Note: the PDK is modified. The flow below ran on IHP SG13G2 with a modified .lib file, in which the cells' delays, pin capacitances and power were randomly rescaled. The results are therefore not those of the original IHP SG13G2. The other PDK files (.lef, .gds, wire RC) are unchanged.

### config.mk
export PLATFORM = ihp-sg13g2
export DESIGN_NAME = lsu
export DESIGN_NICKNAME = d
export VERILOG_FILES = /design/src/rtl/riscv_pkg.sv /design/src/rtl/lsu_load_align.sv /design/src/rtl/lsu.sv
export SDC_FILE = /design/constraint.sdc
export NUM_CORES = 1
export LEC_CHECK = 0
export BUFFER_PORTS_ARGS = -buffer_cell sg13g2_buf_4
export CAP_MARGIN = 5
export CORE_ASPECT_RATIO = 0.9
export CORE_UTILIZATION = 30
export DETAILED_ROUTE_END_ITERATION = 10
export LIB_FILES = /design/modified/sg13g2_stdcell_typ_1p20V_25C.lib
export PLACE_DENSITY = 0.48
export REMOVE_ABC_BUFFERS = 1
export SLEW_MARGIN = 5
export SYNTH_ARGS = -nofsm -noshare
export SYNTH_HDL_FRONTEND = slang
export SYNTH_SLANG_ARGS = --single-unit
### constraint.sdc
create_clock -name clk -period 2.2 [get_ports clk]
set_input_delay 0.11 -clock clk [delete_from_list [all_inputs] [get_ports clk]]
set_output_delay 0.11 -clock clk [all_outputs]
set_load 0.02 [all_outputs]
### src/rtl/riscv_pkg.sv
// riscv_pkg: shared memory-op and LSU state types plus load/store/misalign helpers
package riscv_pkg;
  typedef enum logic [3:0] {MEM_NONE, LB, LH, LW, LBU, LHU, SB, SH, SW} mem_op_t;
  typedef enum logic [1:0] {IDLE, REQ, RESP} lsu_state_t;
  localparam logic [15:0] MEM_OP_IS_LOAD = 16'h003E;
  localparam logic [15:0] MEM_OP_IS_STORE = 16'h01C0;
  function automatic logic is_store(mem_op_t op);
    return MEM_OP_IS_STORE[op];
  endfunction
  function automatic logic is_load(mem_op_t op);
    return MEM_OP_IS_LOAD[op];
  endfunction
  function automatic logic misaligned(mem_op_t op, logic [1:0] off);
    return ((op == LH || op == LHU || op == SH) && off[0]) ||
           ((op == LW || op == SW) && off != 2'b00);
  endfunction
endpackage

### src/rtl/lsu_load_align.sv
// lsu_load_align: extracts the addressed byte/halfword from a raw load word and extends it
//   rdata_i raw memory word, off_i byte offset, op_i load op, data_o writeback value
module lsu_load_align
  import riscv_pkg::*;
#(
  parameter int XLEN = 32
) (
  input  logic [XLEN-1:0] rdata_i,
  input  logic [1:0]      off_i,
  input  mem_op_t         op_i,
  output logic [XLEN-1:0] data_o
);
  logic [XLEN-1:0] sh;
  logic [7:0] b;
  logic [15:0] h;
  always_comb begin
    sh = rdata_i >> {off_i, 3'b000};
    b = sh[7:0];
    h = off_i[1] ? rdata_i[31:16] : rdata_i[15:0];
    data_o = op_i == LB  ? {{(XLEN-8){b[7]}}, b} :
             op_i == LBU ? {{(XLEN-8){1'b0}}, b} :
             op_i == LH  ? {{(XLEN-16){h[15]}}, h} :
             op_i == LHU ? {{(XLEN-16){1'b0}}, h} : rdata_i;
  end
endmodule

### src/rtl/lsu.sv
// lsu: RV32I memory-stage load/store unit with req/gnt/rvalid data port
//   ex_*   execute-stage op, address, store data, rd; lsu_busy stalls upstream
//   dmem_* word-aligned request with byte enables and lane-replicated store data
//   wb_*   one-cycle completed-load pulse; lsu_exc* one-cycle misaligned pulse
module lsu
  import riscv_pkg::*;
#(
  parameter int XLEN = 32
) (
  input  logic              clk,
  input  logic              rst,
  input  logic              ex_valid,
  input  mem_op_t           ex_mem_op,
  input  logic [XLEN-1:0]   ex_addr,
  input  logic [XLEN-1:0]   ex_wdata,
  input  logic [4:0]        ex_rd,
  output logic              lsu_busy,
  output logic              dmem_req,
  output logic              dmem_we,
  output logic [XLEN-1:0]   dmem_addr,
  output logic [XLEN/8-1:0] dmem_be,
  output logic [XLEN-1:0]   dmem_wdata,
  input  logic              dmem_gnt,
  input  logic              dmem_rvalid,
  input  logic [XLEN-1:0]   dmem_rdata,
  output logic              wb_valid,
  output logic [4:0]        wb_rd,
  output logic [XLEN-1:0]   wb_data,
  output logic              lsu_exc,
  output logic [XLEN-1:0]   lsu_exc_addr
);
  lsu_state_t state_q, state_d;
  mem_op_t op_q;
  logic [1:0] off_q;
  logic [4:0] rd_q;
  logic accept, misal, go, done;
  logic [3:0] be_d;
  logic [XLEN-1:0] wdata_d, align;
  lsu_load_align #(.XLEN(XLEN)) u_align (
    .rdata_i(dmem_rdata),
    .off_i  (off_q),
    .op_i   (op_q),
    .data_o (align)
  );
  always_comb begin
    accept = state_q == IDLE && ex_valid && ex_mem_op != MEM_NONE;
    misal = misaligned(ex_mem_op, ex_addr[1:0]);
    go = accept && !misal;
    done = state_q == RESP && dmem_rvalid;
    state_d = state_q == IDLE ? (go ? REQ : IDLE) :
              state_q == REQ  ? (dmem_gnt ? (dmem_we ? IDLE : RESP) : REQ) :
              (dmem_rvalid ? IDLE : RESP);
    wdata_d = ex_mem_op == SB ? {(XLEN/8){ex_wdata[7:0]}} :
              ex_mem_op == SH ? {(XLEN/16){ex_wdata[15:0]}} : ex_wdata;
    be_d = ex_mem_op == SB ? 4'b0001 << ex_addr[1:0] :
           ex_mem_op == SH ? 4'b0011 << ex_addr[1:0] :
           ex_mem_op == SW ? 4'b1111 : 4'b0000;
  end
  always_ff @(posedge clk) begin
    if (rst) begin
      state_q <= IDLE;
      op_q <= MEM_NONE;
      off_q <= '0;
      rd_q <= '0;
      lsu_busy <= 1'b0;
      dmem_req <= 1'b0;
      dmem_we <= 1'b0;
      dmem_addr <= '0;
      dmem_be <= '0;
      dmem_wdata <= '0;
      wb_valid <= 1'b0;
      wb_rd <= '0;
      wb_data <= '0;
      lsu_exc <= 1'b0;
      lsu_exc_addr <= '0;
    end else begin
      state_q <= state_d;
      lsu_busy <= state_d != IDLE;
      dmem_req <= state_d == REQ;
      lsu_exc <= accept && misal;
      wb_valid <= done;
      if (accept && misal) lsu_exc_addr <= ex_addr;
      if (go) begin
        op_q <= ex_mem_op;
        off_q <= ex_addr[1:0];
        rd_q <= ex_rd;
        dmem_we <= is_store(ex_mem_op);
        dmem_addr <= {ex_addr[XLEN-1:2], 2'b00};
        dmem_be <= be_d;
        dmem_wdata <= wdata_d;
      end
      if (done) begin
        wb_data <= align;
        wb_rd <= rd_q;
      end
    end
  end
endmodule

### ihp-sg13g2_excerpts/config.mk
# Some lines of ihp-sg13g2/config.mk
# A value set with ?= is a default, which the design's own settings replace.
export DONT_USE_CELLS += \
sg13g2_lgcp_1 \
sg13g2_sighold \
sg13g2_slgcp_1 \
sg13g2_dfrbp_2
export MIN_ROUTING_LAYER    ?= Metal2
export MAX_ROUTING_LAYER    ?= Metal5
### ihp-sg13g2_excerpts/tech.lef
# Some lines of ihp-sg13g2/lef/sg13g2_tech.lef
LAYER Metal2
  TYPE ROUTING ;
  DIRECTION VERTICAL ;
  PITCH 0.48 ;
  WIDTH 0.20 ;
END Metal2
LAYER Metal3
  TYPE ROUTING ;
  DIRECTION HORIZONTAL ;
  PITCH 0.42 ;
  WIDTH 0.20 ;
END Metal3
LAYER Metal4
  TYPE ROUTING ;
  DIRECTION VERTICAL ;
  PITCH 0.48 ;
  WIDTH 0.20 ;
END Metal4
LAYER Metal5
  TYPE ROUTING ;
  DIRECTION HORIZONTAL ;
  PITCH 0.42 ;
  WIDTH 0.20 ;
END Metal5
# Some lines of ihp-sg13g2/lef/sg13g2_stdcell.lef
SITE CoreSite
  CLASS CORE ;
  SIZE 0.48 BY 3.78 ;
END CoreSite
### ihp-sg13g2_excerpts/setRC.tcl
# Some lines of ihp-sg13g2/setRC.tcl
# Resistance in kohm and capacitance in pF, per um of wire. Final timing uses extracted values instead.
set_layer_rc -layer Metal2 -resistance 2.53519E-03 -capacitance 1.69121E-04
set_layer_rc -layer Metal3 -resistance 1.54329E-03 -capacitance 1.82832E-04
set_layer_rc -layer Metal4 -resistance 6.31424E-04 -capacitance 1.66454E-04
set_layer_rc -layer Metal5 -resistance 6.84051E-04 -capacitance 8.57431E-05
set_wire_rc -signal -resistance 2.07259E-03 -capacitance 1.73072E-04
set_wire_rc -clock -resistance 2.48603E-03 -capacitance 1.44812E-04
### ihp-sg13g2_excerpts/modified/cells.lib
/* modified .lib (not the original values) */
/* Excerpt of the modified library that the flow read. It holds, for a selection of cell families,
   the type with the most total area after synthesis of run 1. Some cells of the worst setup path
   after synthesis of run 1 are included. Some of that path's arcs have their delay table, with only
   the index points near the path's slews and loads. Of an arc's conditions, only those that set its
   delay on the path are kept. The other tables are samples, cut to their first index points.
   Everything else is left out. */
/* /design/modified/sg13g2_stdcell_typ_1p20V_25C.lib (modified) */
library (sg13g2_stdcell_typ_1p20V_25C) {
  delay_model : table_lookup;
  capacitive_load_unit (1,pf);
  leakage_power_unit : "1pW";
  time_unit : "1ns";
  voltage_unit : "1V";
  input_threshold_pct_fall : 50;
  input_threshold_pct_rise : 50;
  nom_voltage : 1.2;
  output_threshold_pct_fall : 50;
  output_threshold_pct_rise : 50;
  slew_lower_threshold_pct_fall : 20;
  slew_lower_threshold_pct_rise : 20;
  slew_upper_threshold_pct_fall : 80;
  slew_upper_threshold_pct_rise : 80;
  power_lut_template (POWER_7x7ds1) {
    variable_1 : input_transition_time;
    variable_2 : total_output_net_capacitance;
  }
  lu_table_template (TIMING_DELAY_7x7ds1) {
    variable_1 : input_net_transition;
    variable_2 : total_output_net_capacitance;
  }
  power_lut_template (passive_POWER_7x1ds1) {
    variable_1 : input_transition_time;
  }
  cell (sg13g2_a21oi_1) {
    area : 9.072;
    cell_leakage_power : 95.0159;
    pin (Y) {
      direction : "output";
      function : "!((A1*A2)+B1)";
    }
    pin (A1) {
      direction : "input";
      capacitance : 0.00277281;
      rise_capacitance : 0.00274705;
      fall_capacitance : 0.00279857;
    }
    pin (A2) {
      direction : "input";
      capacitance : 0.00280553;
      rise_capacitance : 0.00284815;
      fall_capacitance : 0.00276291;
    }
    pin (B1) {
      direction : "input";
      capacitance : 0.00264803;
      rise_capacitance : 0.0027129;
      fall_capacitance : 0.00258317;
    }
  }
  cell (sg13g2_a221oi_1) {
    area : 14.5152;
    pin (Y) {
      direction : "output";
      function : "!((A1*A2)+(B1*B2)+C1)";
      timing () {
        related_pin : "B2";
        timing_sense : negative_unate;
        timing_type : combinational;
        when : "(A1 * !A2 * B1 * !C1)";
        cell_rise (TIMING_DELAY_7x7ds1) {
          index_1 ("0.0186, 0.0966");
          index_2 ("0.001, 0.0234");
          values ( \
            "0.178178, 0.509454", \
            "0.226203, 0.560399" \
          );
        }
      }
    }
    pin (A1) {
      direction : "input";
      capacitance : 0.00272923;
      rise_capacitance : 0.00270595;
      fall_capacitance : 0.0027525;
    }
    pin (A2) {
      direction : "input";
      capacitance : 0.00276227;
      rise_capacitance : 0.0028067;
      fall_capacitance : 0.00271785;
    }
    pin (B1) {
      direction : "input";
      capacitance : 0.00269057;
      rise_capacitance : 0.00268291;
      fall_capacitance : 0.00269822;
    }
    pin (B2) {
      direction : "input";
      capacitance : 0.00277894;
      rise_capacitance : 0.00283843;
      fall_capacitance : 0.00271946;
    }
    pin (C1) {
      direction : "input";
      capacitance : 0.00262743;
      rise_capacitance : 0.0026987;
      fall_capacitance : 0.00255616;
    }
  }
  cell (sg13g2_and2_1) {
    area : 9.072;
    cell_leakage_power : 166.508;
    pin (X) {
      direction : "output";
      function : "(A*B)";
      timing () {
        related_pin : "A";
        timing_sense : positive_unate;
        timing_type : combinational;
        cell_rise (TIMING_DELAY_7x7ds1) {
          index_1 ("0.0186, 0.0966");
          index_2 ("0.001, 0.0234, 0.039");
          values ( \
            "0.0702754, 0.143187, 0.189512", \
            "0.104396, 0.17834, 0.224584" \
          );
        }
      }
    }
    pin (A) {
      direction : "input";
      capacitance : 0.00284767;
      rise_capacitance : 0.00284969;
      fall_capacitance : 0.00284563;
    }
    pin (B) {
      direction : "input";
      capacitance : 0.00284045;
      rise_capacitance : 0.00290024;
      fall_capacitance : 0.00278067;
    }
  }
  cell (sg13g2_buf_1) {
    area : 7.2576;
    cell_leakage_power : 136.793;
    pin (X) {
      direction : "output";
      function : "A";
    }
    pin (A) {
      direction : "input";
      capacitance : 0.00278397;
      rise_capacitance : 0.00282006;
      fall_capacitance : 0.00274788;
    }
  }
  cell (sg13g2_buf_8) {
    area : 23.5872;
    pin (X) {
      direction : "output";
      function : "A";
      timing () {
        related_pin : "A";
        timing_sense : positive_unate;
        timing_type : combinational;
        cell_rise (TIMING_DELAY_7x7ds1) {
          index_1 ("0.3294, 0.6408");
          index_2 ("0.001, 0.1872, 0.312");
          values ( \
            "0.209228, 0.31863, 0.377479", \
            "0.275922, 0.398321, 0.456213" \
          );
        }
      }
    }
    pin (A) {
      direction : "input";
      capacitance : 0.0105359;
      rise_capacitance : 0.0107119;
      fall_capacitance : 0.0103599;
    }
  }
  cell (sg13g2_dfrbpq_1) {
    area : 48.9888;
    cell_leakage_power : 587.093;
    pin (Q) {
      direction : "output";
      function : "IQ";
      timing () {
        related_pin : "CLK";
        timing_sense : non_unate;
        timing_type : rising_edge;
        cell_rise (TIMING_DELAY_7x7ds1) {
          index_1 ("0.0186, 0.0966");
          index_2 ("0.0234, 0.039, 0.0648");
          values ( \
            "0.248143, 0.296657, 0.377151", \
            "0.290866, 0.33951, 0.419604" \
          );
        }
      }
    }
    pin (CLK) {
      direction : "input";
      capacitance : 0.00271429;
      rise_capacitance : 0.00290996;
      fall_capacitance : 0.002486;
      internal_power () {
        rise_power (passive_POWER_7x1ds1) {
          index_1 ("0.0186, 0.0966, 0.174");
          values ( \
            "0.00773276, 0.00746235, 0.00748083" \
          );
        }
      }
    }
    pin (D) {
      direction : "input";
      capacitance : 0.00139123;
      rise_capacitance : 0.00138134;
      fall_capacitance : 0.00140113;
    }
    pin (RESET_B) {
      direction : "input";
      capacitance : 0.00498493;
      rise_capacitance : 0.00499466;
      fall_capacitance : 0.00497681;
    }
    ff (IQ,IQN) {
      clear : "RESET_B'";
      clocked_on : "CLK";
      next_state : "D";
    }
  }
  cell (sg13g2_inv_1) {
    area : 5.4432;
    cell_leakage_power : 55.4428;
    pin (Y) {
      direction : "output";
      function : "!(A)";
      timing () {
        related_pin : "A";
        timing_sense : negative_unate;
        timing_type : combinational;
        cell_rise (TIMING_DELAY_7x7ds1) {
          index_1 ("0.0186, 0.0966, 0.174");
          index_2 ("0.001, 0.0234, 0.039");
          values ( \
            "0.0246776, 0.101876, 0.153764", \
            "0.0478001, 0.152855, 0.20681", \
            "0.0593512, 0.193236, 0.253484" \
          );
        }
      }
    }
    pin (A) {
      direction : "input";
      capacitance : 0.00355564;
      rise_capacitance : 0.00361981;
      fall_capacitance : 0.00349148;
    }
  }
  cell (sg13g2_mux2_1) {
    area : 18.144;
    cell_leakage_power : 273.436;
    pin (X) {
      direction : "output";
      function : "(!S*A0)+(S*A1)";
      timing () {
        related_pin : "A0";
        timing_sense : positive_unate;
        timing_type : combinational;
        cell_rise (TIMING_DELAY_7x7ds1) {
          index_1 ("0.0186, 0.0966, 0.174");
          index_2 ("0.001, 0.0234");
          values ( \
            "0.125975, 0.238582", \
            "0.182603, 0.295741", \
            "0.221138, 0.3357" \
          );
        }
      }
      internal_power () {
        related_pin : "S";
        rise_power (POWER_7x7ds1) {
          index_1 ("0.0186, 0.0966, 0.174");
          index_2 ("0.001, 0.0234");
          values ( \
            "0.00934907, 0.00974109", \
            "0.00925499, 0.00962713", \
            "0.00922286, 0.00952207" \
          );
        }
      }
    }
    pin (A0) {
      direction : "input";
      capacitance : 0.0035591;
      rise_capacitance : 0.00361345;
      fall_capacitance : 0.00350474;
    }
    pin (A1) {
      direction : "input";
      capacitance : 0.0036923;
      rise_capacitance : 0.00374643;
      fall_capacitance : 0.00363817;
    }
    pin (S) {
      direction : "input";
      capacitance : 0.0064644;
      rise_capacitance : 0.00652364;
      fall_capacitance : 0.00640516;
    }
  }
  cell (sg13g2_nand3_1) {
    area : 9.072;
    cell_leakage_power : 85.4411;
    pin (Y) {
      direction : "output";
      function : "!(A*B*C)";
      timing () {
        related_pin : "A";
        timing_sense : negative_unate;
        timing_type : combinational;
        cell_rise (TIMING_DELAY_7x7ds1) {
          index_1 ("0.0186, 0.0966");
          index_2 ("0.001, 0.0234");
          values ( \
            "0.0281805, 0.0983259", \
            "0.0542236, 0.145605" \
          );
        }
      }
    }
    pin (A) {
      direction : "input";
      capacitance : 0.00273578;
      rise_capacitance : 0.00276995;
      fall_capacitance : 0.00270161;
    }
    pin (B) {
      direction : "input";
      capacitance : 0.00285902;
      rise_capacitance : 0.00295916;
      fall_capacitance : 0.00275887;
    }
    pin (C) {
      direction : "input";
      capacitance : 0.00283021;
      rise_capacitance : 0.00294524;
      fall_capacitance : 0.00271519;
    }
  }
  cell (sg13g2_nor2b_1) {
    area : 9.072;
    cell_leakage_power : 179.756;
    pin (Y) {
      direction : "output";
      function : "!(A+!B_N)";
      internal_power () {
        related_pin : "B_N";
        rise_power (POWER_7x7ds1) {
          index_1 ("0.0186, 0.0966, 0.174");
          index_2 ("0.001, 0.0234, 0.039");
          values ( \
            "0.00423486, 0.0043972, 0.00438561", \
            "0.00413817, 0.00434596, 0.00443689", \
            "0.0041058, 0.00429665, 0.00430328" \
          );
        }
      }
    }
    pin (A) {
      direction : "input";
      capacitance : 0.00289425;
      rise_capacitance : 0.00296741;
      fall_capacitance : 0.00282108;
    }
    pin (B_N) {
      direction : "input";
      capacitance : 0.00224327;
      rise_capacitance : 0.00227317;
      fall_capacitance : 0.00221338;
    }
  }
  cell (sg13g2_nor4_2) {
    area : 21.7728;
    pin (Y) {
      direction : "output";
      function : "!(A+B+C+D)";
      timing () {
        related_pin : "D";
        timing_sense : negative_unate;
        timing_type : combinational;
        cell_rise (TIMING_DELAY_7x7ds1) {
          index_1 ("0.0186, 0.0966, 0.174");
          index_2 ("0.001, 0.0468");
          values ( \
            "0.0940215, 0.51327", \
            "0.130671, 0.551952", \
            "0.157659, 0.593182" \
          );
        }
      }
    }
    pin (A) {
      direction : "input";
      capacitance : 0.00570129;
      rise_capacitance : 0.00563543;
      fall_capacitance : 0.00576715;
    }
    pin (B) {
      direction : "input";
      capacitance : 0.00565999;
      rise_capacitance : 0.00564281;
      fall_capacitance : 0.00567715;
    }
    pin (C) {
      direction : "input";
      capacitance : 0.00561534;
      rise_capacitance : 0.00564315;
      fall_capacitance : 0.00558753;
    }
    pin (D) {
      direction : "input";
      capacitance : 0.00547863;
      rise_capacitance : 0.00566149;
      fall_capacitance : 0.00529577;
    }
  }
  cell (sg13g2_o21ai_1) {
    area : 9.072;
    cell_leakage_power : 200.091;
    pin (Y) {
      direction : "output";
      function : "!((A1+A2)*B1)";
      timing () {
        related_pin : "A1";
        timing_sense : negative_unate;
        timing_type : combinational;
        cell_fall (TIMING_DELAY_7x7ds1) {
          index_1 ("0.0186, 0.0966");
          index_2 ("0.001, 0.0234, 0.039");
          values ( \
            "0.0528307, 0.161178, 0.234949", \
            "0.0834619, 0.201273, 0.275578" \
          );
        }
      }
    }
    pin (A1) {
      direction : "input";
      capacitance : 0.00340527;
      rise_capacitance : 0.00349882;
      fall_capacitance : 0.00331171;
    }
    pin (A2) {
      direction : "input";
      capacitance : 0.00337401;
      rise_capacitance : 0.00356282;
      fall_capacitance : 0.0031852;
    }
    pin (B1) {
      direction : "input";
      capacitance : 0.00324173;
      rise_capacitance : 0.00333262;
      fall_capacitance : 0.00315084;
    }
  }
  cell (sg13g2_or2_1) {
    area : 9.072;
    cell_leakage_power : 143.619;
    pin (X) {
      direction : "output";
      function : "(A+B)";
      timing () {
        related_pin : "A";
        timing_sense : positive_unate;
        timing_type : combinational;
        cell_rise (TIMING_DELAY_7x7ds1) {
          index_1 ("0.0186, 0.0966");
          index_2 ("0.001, 0.0234, 0.039");
          values ( \
            "0.0800407, 0.173724, 0.235399", \
            "0.132813, 0.22724, 0.28899" \
          );
        }
      }
    }
    pin (A) {
      direction : "input";
      capacitance : 0.00239469;
      rise_capacitance : 0.00238552;
      fall_capacitance : 0.00240384;
    }
    pin (B) {
      direction : "input";
      capacitance : 0.00222821;
      rise_capacitance : 0.00227849;
      fall_capacitance : 0.00217791;
    }
  }
  cell (sg13g2_tiehi) {
    area : 7.2576;
    cell_leakage_power : 92.9058;
    pin (L_HI) {
      direction : "output";
      function : "1";
    }
  }
  cell (sg13g2_xnor2_1) {
    area : 14.5152;
    cell_leakage_power : 278.517;
    pin (Y) {
      direction : "output";
      function : "!(A^B)";
      timing () {
        related_pin : "A";
        timing_sense : non_unate;
        timing_type : combinational;
        cell_rise (TIMING_DELAY_7x7ds1) {
          index_1 ("0.0186, 0.0966");
          index_2 ("0.001, 0.0234, 0.039");
          values ( \
            "0.0609236, 0.208785, 0.309509", \
            "0.0917703, 0.244813, 0.345944" \
          );
        }
      }
    }
    pin (A) {
      direction : "input";
      capacitance : 0.00584666;
      rise_capacitance : 0.00588118;
      fall_capacitance : 0.00581214;
    }
    pin (B) {
      direction : "input";
      capacitance : 0.00529184;
      rise_capacitance : 0.00531399;
      fall_capacitance : 0.00526969;
    }
  }
}
Results with the modified .lib:
After elaboration in Yosys (flattened, before gate mapping)

Memories as Yosys holds them, arrays and structs flattened. A register that Yosys moved wholly into a read port is not among the register bits.
Index checks and enable logic that the tools add are counted.

Register bits after elaboration: 152
Memory bits (read-only): 16
Input bits: 110
Output and inout port bits: 142
Word-level logic and storage cells: 63
Memories kept: 1

Equal/unequal tests: 13
Shifts and indexed selects: 3
Multiplexer cells: 16
Reduce and logical (&&, ||, !) cells: 16

Memories:

| memory           | words | bits a word | read ports | clocked after Yosys merged registers in | wr ports | RTL line       | text |
|---|---|---|---|---|---|---|---|
| (name not given) | 16    | 1           | 1          | 1                                       | 0        | riscv_pkg.sv:8 | `return MEM_OP_IS_STORE[op];` |

Operators with widths:

| cell                  | number |
|---|---|
| $mux W32              | 6 |
| $shr A32 B5 Y8        | 1 |
| $eq A4 B3 Y1 const B  | 5 |
| $mux W16              | 1 |
| $eq A4 B2 Y1 const B  | 3 |
| $mux W4               | 3 |
| $mux W2               | 5 |
| $logic_and A1 B1 Y1   | 7 |
| $eq A2 B1 Y1 const B  | 2 |
| $eq A4 B1 Y1 const B  | 1 |
| $eq A4 B4 Y1 const B  | 1 |
| $logic_or A1 B1 Y1    | 4 |
| $reduce_bool A2 Y1    | 2 |
| $reduce_bool A4 Y1    | 1 |
| $shl A1 B2 Y4 const A | 1 |
| $shl A2 B2 Y4 const A | 1 |
| $eq A2 B2 Y1 const B  | 1 |
| $logic_not A2 Y1      | 1 |
| $logic_not A1 Y1      | 1 |
| $mux W1               | 1 |

Longest topological paths before layout

Gate-level depths: netlist of run 1.

Depth in word-level cells: 10
Gate-level depth with buffers: 9
Gate-level depth less buffers: 5

Modules after synthesis

From an unflattened synthesis of run 1, not the netlist that was laid out.

Cell total of the unflattened synthesis: 907
Area total of the unflattened synthesis: 15,396.9 um^2

Modules (own cells, without submodules):

| module         | instances | cells each | area an instance (um^2) | sequential area each (um^2) |
|---|---|---|---|---|
| lsu            | 1         | 732        | 13,364.8                | 7,446.3 |
| lsu_load_align | 1         | 175        | 2,032.1                 | 0.0 |

Worst setup path before layout of run 1

OpenSTA, ideal clock, no wires.

Path type: reg2reg
Start: register off_q[1]
End: register wb_data[21]
Library setup time: 0.177 ns
Arrival time: 1.460 ns
Path slack: 0.562 ns
Stages on the path, launching flop included: 7
Path buffers: 2
Cell sequence: dfrbpq_1 buf_16 a21oi_2 nor4_2 buf_8 o21ai_1 a221oi_1

Longest elaborated chain between the ends: 4
Elaborated cells on any way between the ends: 5

Ends and longest elaborated chain:

| item                                                                   | RTL line             | text |
|---|---|---|
| start, declared                                                        | lsu.sv:34            | `logic [1:0] off_q;` |
| start signal, assigned                                                 | lsu.sv:85            | `off_q <= ex_addr[1:0];` |
| parallel branches: the longest is 3 deep, another holds $shr A32 B5 Y8 | --                   |  |
| $mux W32 (*)                                                           | lsu_load_align.sv:20 | `data_o = op_i == LB ? {{(XLEN-8){b[7]}}, b} :` |
| end signal, assigned                                                   | lsu.sv:93            | `wb_data <= align;` |
| end, declared                                                          | lsu.sv:28            | `output logic [XLEN-1:0] wb_data,` |

Mark *: on every way between the ends.
A chain may end at the register's enable or synchronous reset.

Final worst setup path of run 1

Start: register op_q[0]
End: register wb_data[9]

Longest elaborated chain between the ends: 5
Elaborated cells on any way between the ends: 8

Ends and longest elaborated chain:

| item                   | RTL line             | text |
|---|---|---|
| start, declared        | lsu.sv:33            | `mem_op_t op_q;` |
| start signal, assigned | lsu.sv:84            | `op_q <= ex_mem_op;` |
| $eq A4 B3 Y1           | lsu_load_align.sv:23 | `op_i == LHU ? {{(XLEN-16){1'b0}}, h} : rdata_i;` |
| $mux W32               | lsu_load_align.sv:23 |  |
| $mux W32               | lsu_load_align.sv:22 | `op_i == LH ? {{(XLEN-16){h[15]}}, h} :` |
| $mux W32               | lsu_load_align.sv:21 | `op_i == LBU ? {{(XLEN-8){1'b0}}, b} :` |
| $mux W32 (*)           | lsu_load_align.sv:20 |  |

Every way passes the cells marked *; elsewhere a longest branch is shown, timed or not.

Use of the excerpt's cells after synthesis of run 1

Cells by type:

| cell type        | number | area of all instances (um^2) |
|---|---|---|
| dfrbpq_1         | 152    | 7,446.3 |
| mux2_1           | 90     | 1,633.0 |
| nor2b_1          | 108    | 979.8 |
| a21oi_1          | 100    | 907.2 |
| o21ai_1          | 60     | 544.3 |
| a221oi_1         | 25     | 362.9 |
| nand3_1          | 34     | 308.4 |
| buf_1            | 41     | 297.6 |
| inv_1            | 54     | 293.9 |
| buf_8            | 8      | 188.7 |
| and2_1           | 13     | 117.9 |
| nor4_2           | 2      | 43.5 |
| or2_1            | 2      | 18.1 |
| xnor2_1          | 1      | 14.5 |
| tiehi            | 1      | 7.3 |
| other types (21) | 166    | 1,986.7 |
| total            | 857    | 15,150.1 |

Cell delays on the worst setup path before layout of run 1

OpenSTA, ideal clock, no wires.

Path type: reg2reg
Clock arrival at the launching flip-flop: 0.0000 ns

Arcs:

| cell type | timing arc | transitions  | input transition (ns) | load capacitance (pF) | arc delay (ns) |
|---|---|---|---|---|---|
| dfrbpq_1  | CLK -> Q   | rise -> rise | 0.0000                | 0.0294                | 0.2565 |
| buf_16    | A -> X     | rise -> rise | 0.1423                | 0.0656                | 0.1649 |
| a21oi_2   | A1 -> Y    | rise -> fall | 0.0484                | 0.0053                | 0.0934 |
| nor4_2    | D -> Y     | fall -> rise | 0.0674                | 0.0317                | 0.3989 |
| buf_8     | A -> X     | rise -> rise | 0.4866                | 0.0350                | 0.2641 |
| o21ai_1   | A1 -> Y    | rise -> fall | 0.0682                | 0.0027                | 0.0811 |
| a221oi_1  | B2 -> Y    | fall -> rise | 0.0473                | 0.0014                | 0.2015 |

Arrival time: 1.4604 ns
Required time: 2.0228 ns
Path slack: 0.5624 ns

Results with the modified .lib:
==> metrics.md, run 1 <==
| Metric | Value |
|---|---|
| Kind of critical path | reg2reg |
| Seq. cell area | between 0.007 and 0.008 sq mm |
| Nets | 1,554 |
| Main synth FF type | dfrbpq_1 |
| Final core utilization | 45.8% |
| P&R area growth vs syn | 51.1% |
| Cells after synthesis | 857 |
| Layout cell share with drive strength beyond 1 | 22.7% |
| Vias post-DR | 7,513 |
| I/O Pins | 252 |
| Worst Setup SP | op_q[0]$_SDFFE_PP0P_ |
| Final Max Slew Viols | 0 |
| Worst path cell trace | nand2b_2 > o21ai_1 > buf_2 > buf_2 > a21oi_1 > nand3b_1 > dlygate4sd3_1 > and2_1 |
| Drt total wl | 39,500 microns |
| Unrepaired setup endpoints after global routing | false |
| CTS buffer count | 49 |
| Residual DRC | 0 |
| Power Total | 6720 uW |
| Syn_area_per_cell | 17.7 sq um |
| Delay-heaviest family, CP | buffers and inverters |
| CTS tree | built |
| Yosys cell types | 36 |
| GP Congestion | 0.554 |
| Later-pin clock latency in the skew report | 0.58 ns |
| Clock Sinks | 152 |
| CTS HTree Levels | 5 |
| Detail Route Antenna Nets | 0 |
| Die Height | 248 microns |
| Reg-to-Reg Start | op_q[0]$_SDFFE_PP0P_ |
| Die ar. | slightly below 0.07 sq mm |
| Average routed wire per standard cell | 27.3 microns |
| CP arrival | between 2 and 2.5 ns |
| Initial DRC count | 294 |
| Final setup violation count | 0 |
| CTS root buffer | buf_8 |
| Slowest CP cell | dlygate4sd3_1 |
| FP Rows | 56 |
| CTS Buffer Depth | 3 |
| Max-Cap Viols | 0 |
| Delay of the slowest cell on the worst path | 0.55 ns |
| Worst-path clk slew | around 0.040 ns |
| Tcrit/Tclk final | 91.9% |
| Leakage power | 2.86 uW |
| Crit-path most repeated cell | buf_2 |
| Buf/Inv on CP | 3 |
| Final setup TNS | 0 ns |
| Pwr/cell area | roughly 290 mW/mm^2 |
| DR vias/cell | 5.18 |
| Worst-margin pin slew | 0.435 ns |
| Post-route non-filler standard cell count | around 1,500 |
| Dpl cells | 1,299 |
| Die X | around 270 microns |
| Seq cells post-synth | about 150 |
| Violated checks | fanout limit |
| Final hold vios | 0 |
| Fillers | 2,977 |
| Core box area | 0.0500 sq mm |
| Initial antenna violation count | 0 |
| Largest net degree at the start of global routing | 17 |
| Ant diodes | 0 |
| Hold Crit Class | in2reg |
| Setup Skew | about 0.0054 ns |
| Critical-path maximum fanout | 8 |
| Multi-input logic area | 0.00634 sq mm |
| Max-fanout violation count | 1 |
| Maximum VDD drop | 0.00420 V |
| Total global routing track utilization | under 10% |
| Slew margin rel. | between 80 and 90% |
| CP Capture Type | register |
| Register area share after synthesis | 49.2% |
| Tapcell Cnt | 0 |
| First drt pass iteration count | 4 |
| Global-route wire length before repair | 59,900 microns |
| Final HPWL DP | 31,600 microns |
| Status | complete, but fails checks |
| CP Launch Type | register |
| Vias in the first global route | 8,415 |
| IO buf count | between 200 and 250 |
| Yosys warns | 1 |
| Netlist Area Pre-Place | 0.0152 sq mm |
| Worst hold start | dmem_rdata[20] |
| Peak Freq | 495 MHz |
| Critical Path RT | 2.66 ns |
| Total global routing overflow | 0 |
| Initial core utilization | a little under a third |
| Final Critical Period | 2.02 ns |
## Yosys cell counts, types with 11 or more instances
master	number	area share [%]
nand3_1	34	2.0
buf_1	41	2.0
buf_2	24	1.4
a21oi_1	100	6.0
a221oi_1	25	2.4
nand3b_1	11	0.92
nor3_1	44	2.6
nand2_1	31	1.5
o21ai_1	60	3.6
buf_4	12	1.1
and2_1	13	0.78
dfrbpq_1	152	49
mux2_1	90	11
nor2b_1	108	6.5
inv_1	54	1.9
## where the power goes
group / total [uW] / internal [uW] / switching (uW)
logic: 1030 / 506 / 525
clock network: 2860 / 1780 / 1080
registers: 2820 / 2750 / 73.1
total: 6720 / 5030 / 1680
## through the flow
stage	hold WS, ns	setup slack (ns)	cell area [sq um]
after global placement	0.351	0.163	19800
after detailed placement	0.355	0.122	19800
final	0.0305	0.179	22900
after CTS	0.00333	0.0481	22900
after floorplan	0.181	-3.85	15200
after global routing	0.00415	0.00490	22900
## flip-flops by register name (all words and copies together) (netlist names)
signal	count
dmem_be	4
state_q	2
dmem_we	1
dmem_wdata	32
wb_valid	1
rd_q	5
off_q	2
wb_rd	5
op_q	4
dmem_addr	30
lsu_exc	1
lsu_exc_addr	32
lsu_busy	1
wb_data	32
## layout make-up
| type | count | area share, % |
|---|---|---|
| Timing Repair Buffer | 473 | 26.8 |
| Clock buffer | 57 | 6.82 |
| Sequential cell | 152 | 32.5 |
| Tie cell | 154 | 4.88 |
| Multi-Input combinational cell | 560 | 27.7 |
| Inverter | 54 | 1.28 |
## routing by layer
| metal | vias up | routed length (microns) | GRT usage [%] |
|---|---|---|---|
| Metal2 | 3352 | 19900 | 17.2 |
| Metal3 | 44 | 19400 | 13.9 |
| Metal5 | - | 0 | 0 |
| Metal4 | 0 | 253 | 0 |
| Metal1 | 4117 | - | - |
## tightest hold or removal path: stages
cell	delay, ns
buf_4	0.09
inv_1	0.06
mux2_1	0.17
a221oi_1	0.12
## cell usage in the layout (no fill, tap or decap), types with 2 or more instances in the layout
master,count
a21oi_1,100
a21oi_2,2
a221oi_1,25
a22oi_1,3
and2_1,13
and4_1,2
buf_1,119
buf_16,16
buf_2,18
buf_4,250
buf_8,34
dfrbpq_1,151
dlygate4sd3_1,93
inv_1,54
mux2_1,90
mux4_1,8
nand2_1,31
nand3_1,34
nand3b_1,11
nand4_1,2
nor2_1,8
nor2_2,3
nor2b_1,108
nor3_1,44
nor4_1,5
nor4_2,2
o21ai_1,60
or2_1,2
tiehi,152
tielo,2
## repair_timing
item / CTS / global route
setup buffers: 0 / 1
resized for setup: 0 / 6
hold buffers: 93 / 0
setup endpoints to repair: 0 / 4
endpoints found under the hold margin: 124 / 0
## worst paths after layout
| check | end | slack (ns) | cells past startpoint |
|---|---|---|---|
| setup / recovery | wb_data[9]$_SDFFE_PP0P_ | 0.18 | 8 |
| hold / removal | wb_data[4]$_SDFFE_PP0P_ | 0.03 | 4 |
| setup reg to reg | wb_data[9]$_SDFFE_PP0P_ | 0.18 | 8 |
| hold reg to reg | wb_rd[4]$_SDFFE_PP0P_ | 0.36 | 2 |
## cells by family (layout without fill, tap and decap cells)
kind of cell	Yosys count	after routing	share of synthesized area, %
buf+inv	143	584	8.93
compound gates	190	190	12.4
other cells	2	154	0.0958
mux	98	98	12.8
simple gates	271	271	16.6
flops	152	152	49.2
xor+xnor	1	1	0.0958
Note: power is estimated with default switching activity, not from simulation.
==> run 2: changes to the inputs <==
--- a/config.mk
+++ b/config.mk
@@ -5,14 +5,16 @@
 export SDC_FILE = /design/constraint.sdc
 export NUM_CORES = 1
 export LEC_CHECK = 0
-export BUFFER_PORTS_ARGS = -buffer_cell sg13g2_buf_4
+export BUFFER_PORTS_ARGS = -buffer_cell sg13g2_buf_2
 export CAP_MARGIN = 5
 export CORE_ASPECT_RATIO = 0.9
+export CORE_MARGIN = 25
 export CORE_UTILIZATION = 30
 export DETAILED_ROUTE_END_ITERATION = 10
 export LIB_FILES = /design/modified/sg13g2_stdcell_typ_1p20V_25C.lib
 export PLACE_DENSITY = 0.48
 export REMOVE_ABC_BUFFERS = 1
+export SKIP_LAST_GASP = 1
 export SLEW_MARGIN = 5
 export SYNTH_ARGS = -nofsm -noshare
 export SYNTH_HDL_FRONTEND = slang
Results with the modified .lib:
==> run 2 against run 1 <==
Largest power group unchanged; the flow still finishes with violations (fanout limit); total power decreased by 0.97%; setup slack lost 0.091 ns; count of clock-buffer cells in the layout stayed put; critical endpoint is now dmem_wdata[25]$_SDFFE_PP0P_; die area up 12%.
==> metrics.md, run 2 (synthesis results as in run 1) <==
| Metric | Value |
|---|---|
| Nets | 1,563 (+0.58%) |
| Fillers | 3,062 (+2.9%) |
| Fin worst setup slack | 0.0878 ns (-0.0912 ns) |
| Final hold vios | 0 (unchanged) |
| P&R area growth vs syn | 43.5% |
| Max-Cap Viols | 0 (unchanged) |
| Maximum VDD drop | 0.00409 V (-2.7%) |
| Worst-margin pin slew | 0.408 ns (-0.0271 ns) |
| Critical Path End | dmem_wdata[25]$_SDFFE_PP0P_ |
| Worst-path clk slew | 0.04 ns (about the same) |
| Core box area | 0.0500 sq mm (unchanged) |
| Later-pin clock latency in the skew report | 0.59 ns (about the same) |
| Initial DRC count | 362 (+23%) |
| Critical Path RT | 2.62 ns (-0.04 ns) |
| CTS buffer count | 49 (unchanged) |
| Slew margin rel. | 83.7% (+1.1 points) |
| Reg-to-Reg Start | op_q[0]$_SDFFE_PP0P_ |
| CTS Buffer Depth | 3 (unchanged) |
| Total global routing track utilization | 7.16% (-0.57 points) |
| Total global routing overflow | 0 (unchanged) |
| CP arrival | 2.54 ns (+0.06 ns) |
| Pre-CTS WS | -0.0235 ns (-0.146 ns) |
| Clock Sinks | 152 (unchanged) |
| Ant diodes | 0 (unchanged) |
| IO buf count | 249 (unchanged) |
| Kind of critical path | in2reg |
| R2R Setup Slk | 0.14 ns (-0.04 ns) |
| Vias in the first global route | 8,451 (+0.43%) |
| Violated checks | fanout limit |
| Critical-path maximum fanout | 8 (unchanged) |
| CTS HTree Levels | 5 (unchanged) |
| Status | complete, but fails checks |
| Largest regs | dmem_wdata (32), lsu_exc_addr (32), wb_data (32) |
| Commonest non-fill, non-tap cells in the layout | buf_2, tiehi, dfrbpq_1 |
| Layout cell share with drive strength beyond 1 | 22.8% (+0.13 points) |
| Final HPWL DP | 32,700 microns (+3.5%) |
| CTS root buffer | buf_8 |
| DR vias/cell | 5.29 (+2.1%) |
| Pwr/cell area | 306 mW/mm^2 (+4.3%) |
| Final Max Slew Viols | 0 (unchanged) |
| CP Launch Type | input port |
| Max-fanout violation count | 1 (unchanged) |
| GP Congestion | 0.578 (+4.4%) |
| Leakage power | 2.93 uW (+2.5%) |
| Postcts setup bufs | 0 (unchanged) |
| Die X | 287 microns (+5.5%) |
| Die ar. | 0.0755 sq mm (+12%) |
| Setup Skew | 0.0138 ns (+0.00845 ns) |
| CTS tree | built |
| Most common cell after layout, fill and taps aside | buf_2 |
| Peak Freq | 473 MHz (-4.3%) |
| Final setup violation count | 0 (unchanged) |
| Average routed wire per standard cell | 28.4 microns (+4.3%) |
| Vias post-DR | 7,716 (+2.7%) |
| Dpl cells | 1,300 (+0.077%) |
| Tcrit/Tclk final | 96.0% (+4.1 points) |
| I/O Pins | 252 (unchanged) |
| Reg2Reg Depth | 8 (unchanged) |
| Worst Setup SP | ex_mem_op[3] |
| Post-route non-filler standard cell count | 1,459 (+0.62%) |
| Unrepaired setup endpoints after global routing | false |
| Residual DRC | 0 (unchanged) |
| CP Capture Type | register |
| Drt total wl | 41,500 microns (+5.0%) |
| Tapcell Cnt | 0 (unchanged) |
| Largest net degree at the start of global routing | 17 (unchanged) |
| Detail Route Antenna Nets | 0 (unchanged) |
| Initial core utilization | 30.3% (unchanged) |
| First drt pass iteration count | 4 (unchanged) |
| Worst R2R End | wb_data[14]$_SDFFE_PP0P_ |
| Hold Crit Class | in2reg |
| FP Rows | 56 (unchanged) |
| Final Critical Period | 2.11 ns (+0.0912 ns) |
| Global-route wire length before repair | 61,300 microns (+2.3%) |
| Die Height | 263 microns (+6.0%) |
| Initial antenna violation count | 0 (unchanged) |
==> run 2: cell count changes in the layout (fill, tap and decap cells not counted) <==
cell           before  now
buf_8              34   36
nor4_1              5    4
nor4_2              2    3
buf_1             119  116
buf_2              18  266
buf_4             250    3
dlygate4sd3_1      93  102
==> run 2: repair_timing <==
action	in CTS	in global routing
setup endpoints to repair	0	29
resized for setup	0	3
hold buffers	102	0
endpoints found under the hold margin	128	0
==> run 2: routing by layer <==
layer	up-vias	GRT usage (%)	wire length [microns]
Metal5	-	0	0
Metal1	4119	-	-
Metal3	81	12.7	20000
Metal4	0	0.0511	463
Metal2	3516	16.2	21000
==> run 2: worst min-delay path by stage <==
stage | to | startpoint | slack [ns] | depth (start not counted)
2_1_floorplan | dmem_wdata[0]$_SDFFE_PP0P_ | rst | 0.18 | 1
3_3_place_gp | wb_rd[0]$_SDFFE_PP0P_ | rd_q[0]$_SDFFE_PP0P_ | 0.35 | 2
3_5_place_dp | wb_rd[0]$_SDFFE_PP0P_ | rd_q[0]$_SDFFE_PP0P_ | 0.35 | 2
4_1_cts | wb_data[15]$_SDFFE_PP0P_ | dmem_rdata[31] | 0.0007 | 4
5_1_grt | dmem_wdata[9]$_SDFFE_PP0P_ | ex_wdata[9] | 0.007 | 4
6_report | wb_data[21]$_SDFFE_PP0P_ | dmem_rdata[21] | 0.03 | 5
==> run 2: layout make-up <==
class	instances	area (sq um)	share of cell area (%)
clock buffer	57	1560	7.18
timing repair buffer	482	4980	22.9
inverter	54	294	1.35
tie	154	1120	5.14
sequential	152	7450	34.3
multi-input combinational	560	6350	29.2
==> run 2: metrics by stage <==
stage          total power (uW)  TNS [ns]  hold slack (ns)  area [sq um]  utilization [%]
2_1_floorplan              3350   -241.48            0.181         15200                -
3_3_place_gp               3730    -0.823            0.354         18500             37.0
3_5_place_dp               3730    -0.109            0.355         18500             37.0
4_1_cts                    6710         0         0.000661         21700             43.5
5_1_grt                    6960         0          0.00691         21700             43.5
6_report                   6650         0           0.0330         21700             43.5
==> run 2: critical path, cell delays in order <==
cell	delay (ns)
dlygate4sd3_1	0.52
buf_2	0.17
buf_1	0.19
nand3b_1	0.18
buf_2	0.22
buf_2	0.23
o21ai_1	0.14
dlygate4sd3_1	0.55
nand3_1	0.10
a21oi_1	0.13
==> run 2: where the power goes <==
| group | internal [uW] | switching (uW) |
|---|---|---|
| clock | 1780 | 1080 |
| sequential | 2750 | 65.1 |
| combinational | 439 | 535 |
| total | 4970 | 1680 |
